`config.mk`:
```
export PLATFORM = asap7
export DESIGN_NAME = count_sched_flat
export DESIGN_NICKNAME = d
export VERILOG_FILES = /design/src/rtl/count_sched_pkg.sv /design/src/rtl/count_sched_if.sv /design/src/rtl/count_sched_rr_arb2.sv /design/src/rtl/count_sched.sv /design/src/flat_wrapper.sv
export SDC_FILE = /design/constraint.sdc
export NUM_CORES = 1
export LEC_CHECK = 0
export BUFFER_PORTS_ARGS = -buffer_cell BUFx2_ASAP7_75t_R
export CAP_MARGIN = 20
export CORE_ASPECT_RATIO = 1.75
export CORE_MARGIN = 1
export CORE_UTILIZATION = 40
export CORNER = BC
export DETAILED_ROUTE_END_ITERATION = 8
export PLACE_DENSITY_LB_ADDON = 0.08
export RECOVER_POWER = 50
export SLEW_MARGIN = 10
export SYNTH_ARGS = -nofsm -noshare
export SYNTH_HDL_FRONTEND = slang
export SYNTH_SLANG_ARGS = --single-unit
```
`constraint.sdc`:
```
# times in ps, capacitances in fF
create_clock -name clk -period 150 [get_ports clk]
set_input_delay 7.5 -clock clk [delete_from_list [all_inputs] [get_ports clk]]
set_output_delay 7.5 -clock clk [all_outputs]
set_load 10 [all_outputs]
```
`src/rtl/count_sched_pkg.sv`:
```
`default_nettype none
// ============================================================================
// Module      : count_sched_pkg
// Description : Shared definitions for the dual-counter burst sequencer.
//               - LEN_W_DEFAULT : default width of the burst-length inputs
//               - state_t       : sequencer states (S_IDLE, S_RUN, S_DONE)
//               - onehot2       : requester index to 2-bit one-hot pulse
// Revision    : 1.0 - initial release
// ============================================================================
package count_sched_pkg;

  localparam int LEN_W_DEFAULT = 8;

  typedef enum logic [1:0] {
    S_IDLE = 2'd0,
    S_RUN  = 2'd1,
    S_DONE = 2'd2
  } state_t;

  // Per-requester strobes (ack/done) are one-hot in the requester index.
  function automatic logic [1:0] onehot2(input logic idx);
    return idx ? 2'b10 : 2'b01;
  endfunction

endpackage
`default_nettype wire

```
`src/rtl/count_sched_if.sv`:
```
`default_nettype none
// ============================================================================
// Module      : count_sched_if
// Description : Requester/status bundle of the burst sequencer.
//               master : requester side (drives req, len0, len1, sel)
//               slave  : sequencer side (drives ack, done, busy, owner,
//                        en, slt)
//               req[1:0]   level request per requester
//               len0/len1  burst length per requester
//               sel[1:0]   target counter per requester
//               ack[1:0]   one-cycle accept pulse
//               done[1:0]  one-cycle completion pulse
//               busy       sequencer not idle
//               owner      current / last granted requester
//               en, slt    counter enable and counter select
// Revision    : 1.0 - initial release
// ============================================================================
interface count_sched_if
  import count_sched_pkg::*;
#(
  parameter int LEN_W = LEN_W_DEFAULT
);

  logic [1:0]       req;
  logic [LEN_W-1:0] len0;
  logic [LEN_W-1:0] len1;
  logic [1:0]       sel;
  logic [1:0]       ack;
  logic [1:0]       done;
  logic             busy;
  logic             owner;
  logic             en;
  logic             slt;

  modport master (
    output req, len0, len1, sel,
    input  ack, done, busy, owner, en, slt
  );

  modport slave (
    input  req, len0, len1, sel,
    output ack, done, busy, owner, en, slt
  );

endinterface
`default_nettype wire

```
`src/rtl/count_sched_rr_arb2.sv`:
```
`default_nettype none
// ============================================================================
// Module      : rr_arb2
// Description : Two-way round-robin pick (purely combinational).
//               req[1:0] : pending requests
//               last     : index of the requester served last
//               win      : winning requester index
//               valid    : at least one request pending
//               A lone requester always wins; on a tie the requester that
//               was not served last wins.
// Revision    : 1.0 - initial release
// ============================================================================
module rr_arb2
  import count_sched_pkg::*;
(
  input  logic [1:0] req,
  input  logic       last,
  output logic       win,
  output logic       valid
);

  always_comb begin
    valid = |req;
    if (&req) begin
      win = ~last;
    end else begin
      // With at most one bit set, bit 1 alone decides the index.
      win = req[1];
    end
  end

endmodule
`default_nettype wire

```
`src/rtl/count_sched.sv`:
```
`default_nettype none
// ============================================================================
// Module      : count_sched
// Description : Burst sequencer and round-robin arbiter for the shared dual
//               64-bit counter. Grants one burst at a time, drives en/slt for
//               exactly len cycles and reports accept/finish per requester.
//               clk   : rising-edge clock
//               rst_n : asynchronous active-low reset
//               bus   : count_sched_if.slave (requests in, status/counter out)
// Revision    : 1.0 - initial release
// ============================================================================
module count_sched
  import count_sched_pkg::*;
#(
  parameter int LEN_W = LEN_W_DEFAULT
)(
  input  logic         clk,
  input  logic         rst_n,
  count_sched_if.slave bus
);

  state_t           r_state;
  logic [LEN_W-1:0] r_rem;
  logic             r_last;
  logic [1:0]       r_ack;
  logic [1:0]       r_done;
  logic             r_busy;
  logic             r_owner;
  logic             r_en;
  logic             r_slt;

  logic             w_win;
  logic             w_valid;
  logic [LEN_W-1:0] w_len;
  logic             w_sel;

  rr_arb2 u_arb (
    .req   (bus.req),
    .last  (r_last),
    .win   (w_win),
    .valid (w_valid)
  );

  assign w_len = w_win ? bus.len1 : bus.len0;
  assign w_sel = bus.sel[w_win];

  always_ff @(posedge clk or negedge rst_n) begin
    if (!rst_n) begin
      r_state <= S_IDLE;
      r_rem   <= '0;
      r_last  <= 1'b1;   // requester 0 wins the first tie
      r_ack   <= 2'b00;
      r_done  <= 2'b00;
      r_busy  <= 1'b0;
      r_owner <= 1'b0;
      r_en    <= 1'b0;
      r_slt   <= 1'b0;
    end else begin
      r_ack  <= 2'b00;
      r_done <= 2'b00;
      case (r_state)
        S_IDLE: begin
          if (w_valid) begin
            r_owner <= w_win;
            r_slt   <= w_sel;
            r_rem   <= w_len;
            r_busy  <= 1'b1;
            r_ack   <= onehot2(w_win);
            if (w_len != '0) begin
              r_en    <= 1'b1;
              r_state <= S_RUN;
            end else begin
              // Zero-length burst: accept and finish in the same cycle.
              r_done  <= onehot2(w_win);
              r_state <= S_DONE;
            end
          end
        end
        S_RUN: begin
          r_rem <= r_rem - LEN_W'(1);
          // rem counts the en cycles still to go, this one included.
          if (r_rem == LEN_W'(1)) begin
            r_en    <= 1'b0;
            r_done  <= onehot2(r_owner);
            r_state <= S_DONE;
          end
        end
        S_DONE: begin
          r_last  <= r_owner;
          r_busy  <= 1'b0;
          r_state <= S_IDLE;
        end
        default: begin
          r_en    <= 1'b0;
          r_busy  <= 1'b0;
          r_state <= S_IDLE;
        end
      endcase
    end
  end

  assign bus.ack   = r_ack;
  assign bus.done  = r_done;
  assign bus.busy  = r_busy;
  assign bus.owner = r_owner;
  assign bus.en    = r_en;
  assign bus.slt   = r_slt;

endmodule
`default_nettype wire

```
`src/flat_wrapper.sv`:
```
// flat-port wrapper written by rule: the top's interface ports become plain ports
module count_sched_flat import count_sched_pkg::*;
#(
  parameter int LEN_W = LEN_W_DEFAULT
)
  (clk, rst_n, bus_req, bus_len0, bus_len1, bus_sel, bus_ack, bus_done, bus_busy, bus_owner, bus_en, bus_slt);
  count_sched_if #(.LEN_W(LEN_W)) bus_i ();
  input  logic clk;
  input  logic rst_n;
  input wire logic [$bits(bus_i.req)-1:0] bus_req;
  input wire logic [$bits(bus_i.len0)-1:0] bus_len0;
  input wire logic [$bits(bus_i.len1)-1:0] bus_len1;
  input wire logic [$bits(bus_i.sel)-1:0] bus_sel;
  output wire logic [$bits(bus_i.ack)-1:0] bus_ack;
  output wire logic [$bits(bus_i.done)-1:0] bus_done;
  output wire logic [$bits(bus_i.busy)-1:0] bus_busy;
  output wire logic [$bits(bus_i.owner)-1:0] bus_owner;
  output wire logic [$bits(bus_i.en)-1:0] bus_en;
  output wire logic [$bits(bus_i.slt)-1:0] bus_slt;
  assign bus_i.req = bus_req;
  assign bus_i.len0 = bus_len0;
  assign bus_i.len1 = bus_len1;
  assign bus_i.sel = bus_sel;
  assign bus_ack = bus_i.ack;
  assign bus_done = bus_i.done;
  assign bus_busy = bus_i.busy;
  assign bus_owner = bus_i.owner;
  assign bus_en = bus_i.en;
  assign bus_slt = bus_i.slt;
  count_sched #(.LEN_W(LEN_W)) u_core (.clk(clk), .rst_n(rst_n), .bus(bus_i));
endmodule
```
`asap7_excerpts/config.mk`:
```
# Excerpt of asap7/config.mk
# The design's config.mk overrides what is set with ?=.
export DONT_USE_CELLS          = *x1p*_ASAP7* *xp*_ASAP7*
export DONT_USE_CELLS          += SDF* ICG*
export MIN_ROUTING_LAYER       ?= M2
export MIN_CLK_ROUTING_LAYER   ?= M4
export MAX_ROUTING_LAYER       ?= M7
```
`asap7_excerpts/tech.lef`:
```
# Excerpt of asap7/lef/asap7_tech_1x_201209.lef
LAYER M1
  TYPE ROUTING ;
  DIRECTION VERTICAL ;
  PITCH 0.036 ;
  WIDTH 0.018 ;
END M1
LAYER M2
  TYPE ROUTING ;
  DIRECTION HORIZONTAL ;
  WIDTH 0.018 ;
  PITCH 0.045 0.036 ;
END M2
LAYER M3
  TYPE ROUTING ;
  DIRECTION VERTICAL ;
  PITCH 0.036 ;
  WIDTH 0.018 ;
END M3
LAYER M4
  TYPE ROUTING ;
  DIRECTION HORIZONTAL ;
  PITCH 0.048 ;
  WIDTH 0.024 ;
END M4
LAYER M5
  TYPE ROUTING ;
  DIRECTION VERTICAL ;
  PITCH 0.048 ;
  WIDTH 0.024 ;
END M5
LAYER M6
  TYPE ROUTING ;
  DIRECTION HORIZONTAL ;
  PITCH 0.064 ;
  WIDTH 0.032 ;
END M6
LAYER M7
  TYPE ROUTING ;
  DIRECTION VERTICAL ;
  PITCH 0.064 ;
  WIDTH 0.032 ;
  TYPE ROUTING ;
  DIRECTION VERTICAL ;
END M7
# Excerpt of asap7/lef/asap7sc7p5t_28_R_1x_220121a.lef
SITE asap7sc7p5t
  CLASS CORE ;
  SIZE 0.054 BY 0.270 ;
END asap7sc7p5t
```
`asap7_excerpts/setRC.tcl`:
```
# Excerpt of asap7/setRC.tcl
# Resistance in kohm and capacitance in fF, per um of wire. Final timing uses extracted values instead.
set_layer_rc -layer M2 -resistance 4.62311E-02 -capacitance 1.84542E-01
set_layer_rc -layer M3 -resistance 3.63251E-02 -capacitance 1.53955E-01
set_layer_rc -layer M4 -resistance 2.03083E-02 -capacitance 1.89434E-01
set_layer_rc -layer M5 -resistance 1.93005E-02 -capacitance 1.71593E-01
set_layer_rc -layer M6 -resistance 1.18619E-02 -capacitance 1.76146E-01
set_layer_rc -layer M7 -resistance 1.25311E-02 -capacitance 1.47030E-01
set_wire_rc -signal -resistance 3.23151E-02 -capacitance 1.73323E-01
set_wire_rc -clock -resistance 5.13971E-02 -capacitance 1.44549E-01
```
`asap7_excerpts/cells.lib`:
```
/* Excerpt of the cell library that the flow read, with its values unchanged. Cells: for some kinds
   of gate, the type with the most instances after synthesis of the first run. It also covers part
   of the worst setup path after layout of the first run. Some of that path's arcs have their delay
   table, with only the index points near the path's slews and loads. Of an arc's conditions, only
   those that set its delay on the path are kept. Units and nominal conditions, the same in each
   file, are given once. Everything else is left out. */
/* asap7/lib/NLDM/asap7sc7p5t_AO_RVT_FF_nldm_211120.lib.gz */
library (asap7sc7p5t_AO_RVT_FF_nldm_211120) {
  delay_model : table_lookup;
  capacitive_load_unit (1,ff);
  leakage_power_unit : "1pW";
  time_unit : "1ps";
  voltage_unit : "1V";
  nom_temperature : 0;
  nom_voltage : 0.77;
  operating_conditions (PVT_0P77V_0C) {
    process : 1;
    temperature : 0;
    voltage : 0.77;
  }
  lu_table_template (delay_template_7x7_x1) {
    variable_1 : input_net_transition;
    variable_2 : total_output_net_capacitance;
  }
  cell (AO21x1_ASAP7_75t_R) {
    area : 0.08748;
    leakage_power () {
      value : 82.0151;
    }
    pin (Y) {
      direction : output;
      function : "(A1 * A2) + (B)";
    }
    pin (A1) {
      direction : input;
      capacitance : 0.620008;
    }
    pin (A2) {
      direction : input;
      capacitance : 0.634173;
    }
    pin (B) {
      direction : input;
      capacitance : 0.634463;
    }
  }
  cell (AOI22x1_ASAP7_75t_R) {
    area : 0.1458;
    pin (Y) {
      direction : output;
      function : "(!A1 * !B1) + (!A1 * !B2) + (!A2 * !B1) + (!A2 * !B2)";
      timing () {
        related_pin : "A1";
        timing_sense : negative_unate;
        timing_type : combinational;
        when : "(A2 * !B1 * B2)";
        cell_rise (delay_template_7x7_x1) {
          index_1 ("20, 40");
          index_2 ("0.72, 1.44");
          values ( \
            "13.2401, 15.4422", \
            "17.2569, 20.0183" \
          );
        }
      }
    }
    pin (A1) {
      direction : input;
      capacitance : 1.19891;
    }
    pin (A2) {
      direction : input;
      capacitance : 1.33496;
    }
    pin (B1) {
      direction : input;
      capacitance : 1.10319;
    }
    pin (B2) {
      direction : input;
      capacitance : 1.24856;
    }
  }
}
/* asap7/lib/NLDM/asap7sc7p5t_INVBUF_RVT_FF_nldm_220122.lib.gz */
library (asap7sc7p5t_INVBUF_RVT_FF_nldm_211120) {
  cell (INVx1_ASAP7_75t_R) {
    area : 0.04374;
    leakage_power () {
      value : 32.6162;
    }
    pin (Y) {
      direction : output;
      function : "!A";
    }
    pin (A) {
      direction : input;
      capacitance : 0.683716;
    }
  }
}
/* asap7/lib/NLDM/asap7sc7p5t_SIMPLE_RVT_FF_nldm_211120.lib.gz */
library (asap7sc7p5t_SIMPLE_RVT_FF_nldm_250407) {
  lu_table_template (delay_template_7x7) {
    variable_1 : input_net_transition;
    variable_2 : total_output_net_capacitance;
  }
  cell (AND3x4_ASAP7_75t_R) {
    area : 0.20412;
    pin (Y) {
      direction : output;
      function : "(A * B * C)";
      timing () {
        related_pin : "C";
        timing_sense : positive_unate;
        timing_type : combinational;
        cell_rise (delay_template_7x7) {
          index_1 ("20, 40");
          index_2 ("2.88, 5.76");
          values ( \
            "23.0752, 26.0258", \
            "25.0937, 28.104" \
          );
        }
      }
    }
    pin (A) {
      direction : input;
      capacitance : 1.08526;
    }
    pin (B) {
      direction : input;
      capacitance : 1.04071;
    }
    pin (C) {
      direction : input;
      capacitance : 1.07619;
    }
  }
  cell (NAND2x1_ASAP7_75t_R) {
    area : 0.08748;
    cell_leakage_power : 73.0228;
    leakage_power () {
      value : 73.0228;
    }
    pin (Y) {
      direction : output;
      function : "(!A) + (!B)";
    }
    pin (A) {
      direction : input;
      capacitance : 1.07898;
    }
    pin (B) {
      direction : input;
      capacitance : 1.08055;
    }
  }
  cell (NOR2x1_ASAP7_75t_R) {
    area : 0.08748;
    pin (Y) {
      direction : output;
      function : "(!A * !B)";
      timing () {
        related_pin : "B";
        timing_sense : negative_unate;
        timing_type : combinational;
        cell_fall (delay_template_7x7) {
          index_1 ("10, 20");
          index_2 ("0.72, 1.44, 2.88");
          values ( \
            "7.09374, 9.07232, 12.5792", \
            "8.81029, 11.4265, 15.6103" \
          );
        }
      }
    }
    pin (A) {
      direction : input;
      capacitance : 1.08944;
    }
    pin (B) {
      direction : input;
      capacitance : 1.10419;
    }
  }
}
/* asap7/lib/NLDM/asap7sc7p5t_SEQ_RVT_FF_nldm_220123.lib */
library (asap7sc7p5t_SEQ_RVT_FF_nldm_220123) {
  lu_table_template (delay_template_7x7) {
    variable_1 : input_net_transition;
    variable_2 : total_output_net_capacitance;
  }
  cell (DFFASRHQNx1_ASAP7_75t_R) {
    area : 0.37908;
    leakage_power () {
      value : 190.671;
    }
    pin (QN) {
      direction : output;
      function : "IQN";
      timing () {
        related_pin : "CLK";
        timing_sense : non_unate;
        timing_type : rising_edge;
        cell_rise (delay_template_7x7) {
          index_1 ("20, 40, 80");
          index_2 ("0.72, 1.44, 2.88");
          values ( \
            "41.1668, 44.7092, 50.5411", \
            "45.1073, 48.6359, 54.4694", \
            "50.24, 53.786, 59.6159" \
          );
        }
      }
    }
    pin (CLK) {
      direction : input;
      capacitance : 0.503152;
    }
    pin (D) {
      direction : input;
      capacitance : 0.623429;
    }
    pin (RESETN) {
      direction : input;
      capacitance : 0.802909;
    }
    pin (SETN) {
      direction : input;
      capacitance : 1.16446;
    }
    ff (IQN,IQNN) {
      clear : "!SETN";
      clocked_on : "CLK";
      next_state : "!D";
      preset : "!RESETN";
    }
  }
}
```
Word-level counts from Yosys, hierarchy flattened. Index checks and enable logic that the tools add are counted. W data, S select, Z words.

Bits in writable memories: 0. Bits in read-only memories: 0. Bits in registers: 19. Latch bits: 0. Memories kept: 0.

Bitwise operators: 3. Multipliers: 0. Mux-type cells: 24. Equality and inequality tests: 6. Reductions and logical operators: 10. $add $sub $neg: 1. Magnitude comparators: 1. Divide/modulo/power cells: 0. Shift-type cells: 0.

Operators by type and width (number): $mux W2 (10); $mux W8 (2); $pmux W8 S2 (1); $reduce_and A2 Y1 (5); $eq A8 B1 Y1 const B (1); $pmux W2 S2 (2); $reduce_bool A8 Y1 (1); $sub A8 B1 Y8 const B (1); $mux W1 (7); $ne A2 B1 Y1 const B (2); $reduce_and A4 Y1 (1); $not A1 Y1 (3); $pmux W1 S3 (1); $eq A2 B1 Y1 const B (1); $eq A2 B2 Y1 const B (1); $logic_not A2 Y1 (1); $lt A1 B2 Y1 const B (1); $ne A2 B2 Y1 const B (1); $pmux W1 S2 (1); $reduce_bool A2 Y1 (1); $reduce_or A2 Y1 (1).

Depth between registers and ports, before layout. Gate-level depths: netlist of the first run.

Depth after elaboration: 7. Gate-level depth with buffers: 7.

Hierarchy. Synthesis of the first run repeated with hierarchy kept, for this count alone.

Cells, all modules: 126. Area total of the unflattened synthesis: 16.869 µm².

By module, submodules not included: count_sched (sequential area each 7.203 µm², times used 1, cells an instance 123, area each 16.607 µm²); rr_arb2 (sequential area each 0.000 µm², times used 1, cells an instance 3, area each 0.262 µm²).

Worst setup path after synthesis of the first run. Ideal clock, no wire load.

Kind: register -> register. From: register u_core.r_rem[1]. To: register u_core.r_rem[7]. Setup slack: -15.7 ps. Library setup time: 15.5 ps. Data required time: 134.5 ps. Data arrival time: 150.2 ps. Cell stages (with the launch flop): 6. Buffers on the path: 0. Cell sequence: DFFASRHQNx1 AND3x4 AND4x1 AND3x1 NOR2x1 AOI22x1.

Longest elaborated chain between the ends: 2.

RTL lines: start, declared (line count_sched.sv:23) `logic [LEN_W-1:0] r_rem;`; start signal, assigned (line count_sched.sv:66) `r_rem <= w_len;`; start signal, assigned (line count_sched.sv:80) `r_rem <= r_rem - LEN_W'(1);`; $sub A8 B1 Y8 (line count_sched.sv:80); $pmux W8 S2 (line count_sched.sv:61) `case (r_state)`.

No other way between the ends. A chain may end at the register's enable or synchronous reset.

Worst setup path after layout of the first run.
From: register u_core.r_rem[0]. To: register u_core.r_rem[7].

Same word-level chain as after synthesis.

Use of the excerpt's cells after synthesis of the first run.
Cells by type: DFFASRHQNx1 (number 19, total area 7.203 µm²); INVx1 (number 16, total area 0.700 µm²); NAND2x1 (number 10, total area 0.875 µm²); AO21x1 (number 8, total area 0.700 µm²); NOR2x1 (number 4, total area 0.350 µm²); AND3x4 (number 1, total area 0.204 µm²); AOI22x1 (number 1, total area 0.146 µm²); other types (22) (number 61, total area 6.619 µm²); total (number 120, total area 16.796 µm²).

Worst setup path after layout of the first run, arc by arc. With extracted wires. A load is pins plus wire; the timer also models wire resistance, so a delay can differ from the table's value at that load.

Kind: register -> register. Clock arrival at the launching flip-flop: 33.2 ps.

Arc by arc: DFFASRHQNx1 (arc CLK->QN, edges rise->rise, wire delay to the input 0.0 ps, input transition 23.9 ps, output load 2.06 fF, arc delay 47.9 ps, output arrival 81.1 ps); AND3x4 (arc C->Y, edges rise->rise, wire delay to the input 0.2 ps, input transition 22.6 ps, output load 2.31 fF, arc delay 22.7 ps, output arrival 103.9 ps); AND4x1 (arc D->Y, edges rise->rise, wire delay to the input 0.3 ps, input transition 9.6 ps, output load 1.68 fF, arc delay 25.7 ps, output arrival 130.0 ps); AND3x1 (arc C->Y, edges rise->rise, wire delay to the input 0.1 ps, input transition 16.7 ps, output load 1.93 fF, arc delay 22.7 ps, output arrival 152.8 ps); NOR2x1 (arc B->Y, edges rise->fall, wire delay to the input 0.1 ps, input transition 16.4 ps, output load 2.65 fF, arc delay 13.8 ps, output arrival 166.7 ps); AOI22x1 (arc A1->Y, edges fall->rise, wire delay to the input 0.2 ps, input transition 20.7 ps, output load 1.00 fF, arc delay 14.2 ps, output arrival 181.1 ps).

Data arrival time: 181.2 ps. Data required time: 172.2 ps. Setup slack: -9.0 ps.

==> metrics.cfg, run 1 <==
[outcome]
status = finished with violations
violations = negative setup slack

[synth]
synth_largest_area_cell = DFFASRHQNx1
netlist_instances = 120
yosysSeqAreaShare_pct = 42.9
ys_ff_latch = 19
yosysMostFrequentCell = DFFASRHQNx1
yosysTopAreaCellShare_pct = 42.9
avgSynthCellArea_um2 = 0.140
synthSimpleGateAreaFrac_pct = 23.7
synth_common_cells = DFFASRHQNx1 (19), INVx1 (16), NAND2x1 (10), AO21x1 (8)
synth_xor_area_share_pct = 0
synth_comb_area_leader = compound AO/OA/AOI/OAI gates
synthFlopType = DFFASRHQNx1
synth_compound_area_share_pct = 24.7
synthAdderAreaFrac_pct = 0
synth.cell_area_um2 = 16.8
synthDistinctLibCells = 29
ys_async_sr_fraction_pct = 100
yosys-top-cells-area = DFFASRHQNx1 (43%), NAND2x1 (5.2%), OA21x2 (4.3%)
yosys_warnings = 1

[setup_path]
path_cells = AND3x4 > AND4x1 > AND3x1 > NOR2x1 > AOI22x1
endpoint = u_core.r_rem[7]
max_stage_delay_ps = 48
crit_fanout = 2
worstPathRequired_ps = 172
reg2reg_to = u_core.r_rem[7]
r2r_cells = 5
worstSetupPathType = register to register
end_kind = register
reg2reg_from = u_core.r_rem[0]
critPathSlowestCell = DFFASRHQNx1
worstPathArrival_ps = 181
startpoint_type = register
crit_start = u_core.r_rem[0]
regToRegSetupSlack_ps = -9

[cts]
cts_tree = built
numCtsBuffers = 3
cts_buffer_depth = 2
clk_pin_slew_ps = 24
htree_levels = 1
clk_latency_ps = 33
cts.sinks = 19
clock-root-buffer = BUFx2

[timing]
skew_ps = 3.01
setup_tns_ps = -50.1
period_share_pct = 106
slew_headroom_pct = 80.7
finalHoldViolations = 0
min_period_ps = 159
tightest_slew_ps = 61.6
final_max_slew_viol_count = 0
worst_hold_slack_ps = 1.10
fmax_ghz = 6.29
rsz0062_at_grt = yes
setup_viol = 11
finalWorstSetupSlack_ps = -9.03

[detailed_routing]
firstDrtPassIters = 2
dr_wl_m4_um = 33
wl_um = 428
wl_per_cell_um = 1.57
first_iter_violations = 36
vias = 1539
route.detailed.drc = 0
ant_nets = 0
via_per_inst = 5.64
top_layer_used = M5
dr_wl_m3_um = 251
m2_length_um = 136

[global_routing]
grt_pass1_wl_um = 676
track_usage_pct = 7.30
grt_max_degree = 20
grt_pass1_vias = 1476
grt-ovfl-total = 0

[run]
maxCapViolations = 0

[placement]
place_hpwl_um = 344
port_buffers = 29
placed_area_um2 = 23.3
gp_congestion = 0.538
pre_cts_slack_ps = -6.34

[finish]
multi_input_area_um2 = 8.56
n_antenna_cell = 0
fillers = 238
area_growth_pct = 53.7
final_nets = 234
regArea_um2 = 7.20
drive_above_1_share_pct = 50.2
design_area_um2 = 25.8

[die]
rows = 31
chipHeight_um = 10.6
core_um2 = 40.7
fp.dieArea_um2 = 72.9
io_pins = 30
die_w_um = 6.90
initial_core_util_pct = 41.3

[power]
power_density_nw_per_um2 = 45900
power.leakage_nw = 15.7
p_total_mw = 1.19
vdd_drop_max_v = 0.0116

[worst_hold_path]
holdCritPathClass = input port to asynchronous set/reset pin

-- worst min path at each step --
stage	slack [ps]	from	endpoint
6_report	1	rst_n	u_core.r_state[1]
2_1_floorplan	-18	rst_n	u_core.r_last
3_5_place_dp	16	rst_n	u_core.bus.done[0]
3_3_place_gp	16	rst_n	u_core.bus.done[0]
5_1_grt	1	bus_len1[6]	u_core.r_rem[6]
4_1_cts	0.8	bus_len1[6]	u_core.r_rem[6]
-- stage by stage --
stage / util, % / instances
2_1_floorplan: - / 138
3_3_place_gp: 57.3 / 248
3_5_place_dp: 57.3 / 248
4_1_cts: 61.0 / 265
5_1_grt: 63.5 / 273
6_report: 63.5 / 273
-- final cells by class --
| class | instances | share of cell area, % |
|---|---|---|
| clock buffers | 4 | 1.13 |
| repair buffers | 72 | 24.3 |
| tie cells | 19 | 3.22 |
| well taps | 62 | 7.00 |
| inverters | 17 | 3.33 |
| flip-flops and latches | 19 | 27.9 |
| multi-input cells | 80 | 33.1 |
-- state kept, by name, indices dropped and copies added, names as in the netlist --
name              cells
u_core.r_last         1
u_core.bus.busy       1
u_core.r_state        2
u_core.bus.owner      1
u_core.bus.ack        2
u_core.bus.slt        1
u_core.bus.done       2
u_core.r_rem          8
u_core.bus.en         1
-- cell usage in the layout, fill, tap and decap left out, types with 5 or more instances in the layout --
| master | Yosys | final |
|---|---|---|
| AO21x1 | 8 | 8 |
| AND3x1 | 7 | 6 |
| INVx1 | 16 | 15 |
| AO32x1 | 5 | 5 |
| AND2x2 | 7 | 6 |
| BUFx6f | 1 | 5 |
| BUFx2 | 1 | 38 |
| BUFx3 | 1 | 32 |
| OA21x2 | 7 | 7 |
| DFFASRHQNx1 | 19 | 19 |
| NAND2x1 | 10 | 6 |
| TIEHIx1 | 1 | 19 |
-- power by group --
group          internal, mW  switching, mW
registers             0.279         0.0550
clock network        0.0357         0.0568
logic                 0.391          0.369
total                 0.706          0.480
-- layer usage --
metal  track usage, %  up-vias
M4               2.13        6
M5               1.71        0
M1                  -      592
M7                  0        -
M3               17.8       90
M6                  0        0
M2               13.2      851
-- critical path: cells and delay by family (launching register included) --
kind | cells | cell delay [ps]
compound gates | 1 | 14
flops | 1 | 48
simple gates | 4 | 85
-- what timing repair did --
action | CTS | global route
gates cloned | 1 | 0
setup endpoints to repair | 14 | 17
hold buffers | 5 | 0
gates resized for setup | 3 | 4
setup buffers | 7 | 8
pin swaps | 8 | 12
endpoints found under the hold margin | 20 | 0
-- kinds of logic (layout without fill, tap and decap cells) --
kind of cell | after synthesis | in the layout
buffers and inverters | 21 | 93
AND/OR/NAND/NOR | 43 | 43
other | 1 | 19
AO/OA/AOI/OAI | 36 | 37
flip-flops | 19 | 19
Power figures use the tool's default switching activity.
==> run 2, diff against run 1 <==
--- a/config.mk
+++ b/config.mk
@@ -9,7 +9,7 @@
 export CAP_MARGIN = 20
 export CORE_ASPECT_RATIO = 1.75
 export CORE_MARGIN = 1
-export CORE_UTILIZATION = 40
+export CORE_UTILIZATION = 49
 export CORNER = BC
 export DETAILED_ROUTE_END_ITERATION = 8
 export PLACE_DENSITY_LB_ADDON = 0.08
@@ -17,4 +17,6 @@
 export SLEW_MARGIN = 10
 export SYNTH_ARGS = -nofsm -noshare
 export SYNTH_HDL_FRONTEND = slang
+export SYNTH_HIERARCHICAL = 1
+export SYNTH_MINIMUM_KEEP_SIZE = 0
 export SYNTH_SLANG_ARGS = --single-unit
==> run 2 against run 1 <==
The flow still finishes with violations (negative setup slack). Non-clock buffer count shrank 8. Design area fell by 2.7%. Highest routed layer unchanged. Worst hold slack gained 0.13 ps. Combinational power shrank 21%. Via count is 0.91% lower.
==> metrics.cfg, run 2 <==
[outcome]
status = finished with violations
violations = negative setup slack

[cts]
cts_buffer_depth = 2  ; unchanged
clk_latency_ps = 36  ; +2 ps
cts.sinks = 19  ; unchanged
clock-root-buffer = BUFx2
cts_tree = built
clk_pin_slew_ps = 28  ; +4 ps
numCtsBuffers = 3  ; unchanged
htree_levels = 1  ; unchanged

[placement]
place_hpwl_um = 328  ; -4.8%
gp_congestion = 0.537  ; -0.28%
pre_cts_slack_ps = -42.4  ; -36.1 ps
port_buffers = 29  ; unchanged

[detailed_routing]
via_per_inst = 5.78  ; +2.5%
ant_nets = 0  ; unchanged
firstDrtPassIters = 2  ; unchanged
wl_per_cell_um = 1.56  ; -0.70%
wl_um = 411  ; -4.0%
route.detailed.drc = 0  ; unchanged
vias = 1525  ; -0.91%
first_iter_violations = 25  ; -31%

[synth]
yosysSeqAreaShare_pct = 42.7  ; -0.19 points
yosys-top-cells-area = DFFASRHQNx1 (43%), AND2x2 (6.7%), AND3x1 (5.2%)
synth_comb_area_leader = compound AO/OA/AOI/OAI gates
netlist_instances = 126  ; +5.0%
synth_common_cells = DFFASRHQNx1 (19), INVx1 (18), AND2x2 (13), AND3x1 (10), AO21x1 (9)
avgSynthCellArea_um2 = 0.134  ; -4.3%
synth.cell_area_um2 = 16.9  ; +0.43%
synth_xor_area_share_pct = 0.951  ; +0.95 points
ys_ff_latch = 19  ; unchanged
yosysMostFrequentCell = DFFASRHQNx1
synthSimpleGateAreaFrac_pct = 23.7  ; about the same
synthDistinctLibCells = 28  ; -3.4%
synth_compound_area_share_pct = 24.6  ; -0.11 points
synthFlopType = DFFASRHQNx1
ys_async_sr_fraction_pct = 100  ; unchanged
synthAdderAreaFrac_pct = 0  ; unchanged
yosysTopAreaCellShare_pct = 42.7  ; -0.19 points
synth_largest_area_cell = DFFASRHQNx1
yosys_warnings = 34  ; +33

[timing]
finalHoldViolations = 0  ; unchanged
worst_hold_slack_ps = 1.23  ; +0.132 ps
tightest_slew_ps = 62.3  ; +0.627 ps
slew_headroom_pct = 80.5  ; -0.20 points
setup_viol = 13  ; +2
min_period_ps = 192  ; +33.4 ps
rsz0062_at_grt = yes
final_max_slew_viol_count = 0  ; unchanged
skew_ps = 3.21  ; +0.202 ps
fmax_ghz = 5.20  ; -17%
period_share_pct = 128  ; +22 points
finalWorstSetupSlack_ps = -42.4  ; -33.4 ps

[finish]
final_nets = 231  ; -1.3%
area_growth_pct = 49.0
final_cell_mix = BUFx2 (37), BUFx3 (24), DFFASRHQNx1 (19), TIEHIx1 (19), INVx1 (17)
final_common_cell = BUFx2
n_antenna_cell = 0  ; unchanged
regMostFlops = u_core/r_rem
drive_above_1_share_pct = 46.6  ; -3.6 points
largest_reg_flops = 8  ; unchanged

[global_routing]
busiest_layer = M3
track_usage_pct = 8.19  ; +0.89 points
grt_pass1_wl_um = 666  ; -1.5%
grt-ovfl-total = 0  ; unchanged
grt.m3_usage_pct = 19.5  ; +1.7 points
grt_pass1_vias = 1534  ; +3.9%
grt_util_m4_pct = 1.94  ; -0.19 points
grt_max_degree = 20  ; unchanged
use_m2_pct = 13.8  ; +0.62 points

[power]
power.leakage_nw = 14.5  ; -7.7%
power_density_nw_per_um2 = 40300  ; -12%
vdd_drop_max_v = 0.0130  ; +12%

[die]
rows = 28  ; -9.7%
initial_core_util_pct = 51.0  ; +9.7 points
chipHeight_um = 9.76  ; -7.7%
io_pins = 30  ; unchanged
core_um2 = 33.1  ; -19%
die_w_um = 6.44  ; -6.7%
fp.dieArea_um2 = 62.8  ; -14%

[setup_path]
crit_fanout = 6  ; +4
worstSetupPathType = register to register
startpoint_type = register
worstPathRequired_ps = 173  ; about the same
worstPathArrival_ps = 215  ; +34 ps
end_kind = register

[worst_hold_path]
holdCritPathClass = input port to register

[run]
maxCapViolations = 0  ; unchanged

## run 2: what timing repair did
| action | in CTS | in global routing |
|---|---|---|
| endpoints found under the hold margin | 20 | 0 |
| gates cloned | 0 | 0 |
| pin swaps | 12 | 11 |
| setup buffers | 5 | 5 |
| setup endpoints to repair | 15 | 15 |
| hold buffers | 5 | 0 |
| gates resized for setup | 8 | 3 |
## run 2: layout make-up
| class | instances | area, µm² |
|---|---|---|
| multi-input cells | 82 | 8.79 |
| clock buffers | 3 | 0.219 |
| repair buffers | 64 | 5.45 |
| flip-flops and latches | 19 | 7.20 |
| clock inverters | 1 | 0.0875 |
| inverters | 20 | 0.919 |
| well taps | 56 | 1.63 |
| fillers | 189 | 7.93 |
| tie cells | 19 | 0.831 |
## run 2: layer usage
layer  routed length, µm  up-vias
M7                     0        -
M6                     0        0
M5                    24        0
M4                    29       28
M3                   244       99
M2                   113      811
M1                     -      587
## run 2: worst paths after layout
| path | cells past startpoint | endpoint | slack, ps | startpoint |
|---|---|---|---|---|
| setup reg to reg | 7 | u_core/bus.done[0] | -42 | u_core/r_last |
| hold reg to reg | 1 | u_core/bus.slt | 41 | u_core/bus.slt |
| setup / recovery | 7 | u_core/bus.done[0] | -42 | u_core/r_last |
| max in group asynchronous | 4 | u_core/r_last | 105 | rst_n |
| hold / removal | 3 | u_core/r_rem[0] | 1 | bus_len0[0] |
| min in group asynchronous | 4 | u_core/bus.busy | 9 | rst_n |
## run 2: power by group
group          switching (mW)  total [mW]  leakage, nW  internal [mW]
sequential             0.0416       0.316         2.18          0.274
combinational           0.306       0.599         12.1          0.293
clock                  0.0681      0.0999        0.196         0.0318
## run 2: per-stage QoR
stage	setup TNS [ps]	utilization [%]	area (µm²)	cells	power (mW)
6_report	-382	76.0	25.1	264	1.01
5_1_grt	-463	76.0	25.1	264	1.04
4_1_cts	-369	75.3	24.9	262	1.01
3_5_place_dp	-312	71.3	23.6	249	0.895
3_3_place_gp	-281	71.3	23.6	249	0.888
2_1_floorplan	-247	-	18.0	144	0.727
## run 2: logic make-up (layout without fill, tap and decap cells)
logic type / after synthesis / after routing
simple gates: 44 / 44
buf+inv: 24 / 88
compound gates: 37 / 37
xor+xnor: 1 / 1
other cells: 1 / 19
flops: 19 / 19
## run 2: worst max-delay path: stages, from the launching register on
cell	delay (ps)
DFFASRHQNx1	47
INVx1	11
AOI21x1	17
AND2x2	21
AO21x1	18
OR4x1	31
AOI21x1	15
AO32x1	19
==> run 3, diff against run 2 <==
--- a/config.mk
+++ b/config.mk
@@ -14,6 +14,7 @@
 export DETAILED_ROUTE_END_ITERATION = 8
 export PLACE_DENSITY_LB_ADDON = 0.08
 export RECOVER_POWER = 50
+export SKIP_LAST_GASP = 1
 export SLEW_MARGIN = 10
 export SYNTH_ARGS = -nofsm -noshare
 export SYNTH_HDL_FRONTEND = slang
==> constraint.sdc (replaced) <==
# times in ps, capacitances in fF
create_clock -name clk -period 150 [get_ports clk]
set_input_delay 7.5 -clock clk [delete_from_list [all_inputs] [get_ports clk]]
set_output_delay 7.5 -clock clk [all_outputs]
set_load 0.5 [all_outputs]
==> run 3 against run 2 <==
The run still ends with negative setup slack unresolved. Clock-buffer cell count did not move. Design area did not move. Largest power group unchanged. Clock skew fell by 0.44 ps.
==> metrics.cfg, run 3 (same netlist as run 2, synthesis figures left out) <==
[outcome]
status = finished with violations
violations = negative setup slack

[power]
power.leakage_nw = 14.6  ; +0.48%
clkPwrFrac_pct = 10.6  ; +0.7 points
pwr-share-seq_pct = 34.5  ; +3.4 points
switching_share_pct = 36.0  ; -5.0 points
power_density_nw_per_um2 = 36900  ; -8.4%
p_sw_mw = 0.334  ; -20%
p_int_mw = 0.594  ; -0.70%
vdd_drop_max_v = 0.0149  ; +15%
combPwrFrac_pct = 54.8  ; -4.2 points

[setup_path]
worstSetupPathType = register to register
path_cells = INVx1 > AOI21x1 > AND2x2 > AO21x1 > OR4x1 > AOI21x1 > AO32x1
crit_top_cell = AOI21x1
cpLargestDelayFamily = compound AO/OA/AOI/OAI gates
max_stage_delay_ps = 47  ; about the same
reg2reg_from = u_core/r_last
worstPathArrival_ps = 219  ; +4 ps
end_kind = register
critPathSlowestCell = DFFASRHQNx1
worstPathRequired_ps = 175  ; +2 ps
r2r_cells = 7  ; unchanged
crit_cells = 7  ; unchanged
endpoint = u_core/bus.done[1]
reg2reg_to = u_core/bus.done[1]
regToRegSetupSlack_ps = -44  ; -2 ps
crit_start = u_core/r_last
critPathBufInv = 1  ; unchanged
startpoint_type = register
crit_fanout = 7  ; +1

[detailed_routing]
firstDrtPassIters = 2  ; unchanged
wl_per_cell_um = 1.56  ; +0.42%
via_per_inst = 6.04  ; +4.5%
route.detailed.drc = 0  ; unchanged
vias = 1618  ; +6.1%
ant_nets = 0  ; unchanged
first_iter_violations = 40  ; +60%
wl_um = 419  ; +1.9%

[finish]
final_common_cell = BUFx2
final_cell_mix = BUFx2 (37), BUFx3 (31), DFFASRHQNx1 (19), TIEHIx1 (19), INVx1 (17)
area_growth_pct = 49.0  ; unchanged
regArea_um2 = 7.20  ; unchanged
final_util_pct = 76.0  ; unchanged
regMostFlops = u_core/r_rem
final_nets = 235  ; +1.7%
largest_reg_flops = 8  ; unchanged
drive_above_1_share_pct = 47.6  ; +1.0 points
fillers = 197  ; +4.2%
multi_input_area_um2 = 8.62  ; -2.0%
n_antenna_cell = 0  ; unchanged

[cts]
clock-root-buffer = BUFx2
clk_pin_slew_ps = 27  ; about the same
clk_latency_ps = 35  ; about the same
cts_tree = built
cts_buffer_depth = 2  ; unchanged
numCtsBuffers = 3  ; unchanged
cts.sinks = 19  ; unchanged
htree_levels = 1  ; unchanged

[placement]
pre_cts_slack_ps = -41.2  ; +1.23 ps
gp_congestion = 0.530  ; -1.4%
place_hpwl_um = 343  ; +4.6%
port_buffers = 29  ; unchanged

[timing]
rsz0062_at_grt = yes
period_share_pct = 130  ; +1.3 points
tightest_slew_ps = 62.5  ; +0.241 ps
fmax_ghz = 5.15  ; -0.99%
finalHoldViolations = 0  ; unchanged
final_max_slew_viol_count = 0  ; unchanged
slew_headroom_pct = 80.5  ; about the same
skew_ps = 2.77  ; -0.439 ps
setup_viol = 14  ; +1
min_period_ps = 194  ; +1.92 ps
finalWorstSetupSlack_ps = -44.3  ; -1.92 ps

[die]
io_pins = 30  ; unchanged
fp.dieArea_um2 = 62.8  ; unchanged
core_um2 = 33.1  ; unchanged
die_w_um = 6.44  ; unchanged
rows = 28  ; unchanged
chipHeight_um = 9.76  ; unchanged
initial_core_util_pct = 51.0  ; unchanged

[worst_hold_path]
holdCritPathClass = input port to register

[global_routing]
track_usage_pct = 8.38  ; +0.19 points
grt_pass1_vias = 1584  ; +3.3%
grt-ovfl-total = 0  ; unchanged
grt_max_degree = 20  ; unchanged
grt_pass1_wl_um = 691  ; +3.8%

[run]
maxCapViolations = 0  ; unchanged

[run 3: power groups by stage]
stage	Sequential, mW	Combinational (mW)	Clock [mW]
finish	0.321	0.509	0.0987
global route	0.325	0.526	0.105
CTS	0.320	0.504	0.0993
detailed placement	0.326	0.496	0
global placement	0.324	0.488	0
floorplan	0.339	0.305	0
[run 3: final cells by class]
cell class / count / area share (%)
Clock buffer: 3 / 0.870
Sequential cell: 19 / 28.7
Tap cell: 56 / 6.50
Inverter: 20 / 3.65
Multi-Input combinational cell: 82 / 34.3
Timing Repair Buffer: 68 / 22.4
Tie cell: 19 / 3.31
Clock inverter: 1 / 0.348
[run 3: timing repair]
action | in CTS | in global routing
setup buffers | 4 | 1
pin swaps | 12 | 3
gates resized for setup | 1 | 0
endpoints found under the hold margin | 20 | 0
hold buffers | 5 | 0
endpoints found under the setup margin | 14 | 15
[run 3: worst min path at each step]
| stage | startpoint | to | slack [ps] | cells past startpoint |
|---|---|---|---|---|
| after floorplan | rst_n | u_core/r_last | -18 | 0 |
| final | bus_len0[0] | u_core/r_rem[0] | 4 | 3 |
| after global placement | rst_n | u_core/bus.ack[0] | 17 | 1 |
| after global routing | bus_len0[0] | u_core/r_rem[0] | 3 | 3 |
| after CTS | bus_len0[0] | u_core/r_rem[0] | 3 | 3 |
| after detailed placement | rst_n | u_core/bus.ack[0] | 17 | 1 |
[run 3: worst min-delay path: stages]
cell	delay, ps
BUFx2	11
AO21x1	15
AO221x1	19
[run 3: through the flow]
stage | power (mW) | setup TNS [ps] | instances | cell area [µm²] | hold WS (ps)
after floorplan | 0.644 | -259 | 144 | 18.0 | -18.3
after global placement | 0.813 | -311 | 255 | 24.1 | 16.6
after detailed placement | 0.821 | -349 | 255 | 24.1 | 16.9
after CTS | 0.923 | -383 | 267 | 25.0 | 3.42
after global routing | 0.956 | -501 | 268 | 25.1 | 2.60
final | 0.929 | -434 | 268 | 25.1 | 3.69
[run 3: per-layer routing]
layer | vias up | wire length (µm) | global-route usage [%]
M7 | - | 0 | 0
M1 | 595 | - | -
M5 | 0 | 25 | 3.63
M2 | 865 | 113 | 13.9
M6 | 0 | 0 | 0
M3 | 128 | 247 | 20.3
M4 | 30 | 33 | 2.08
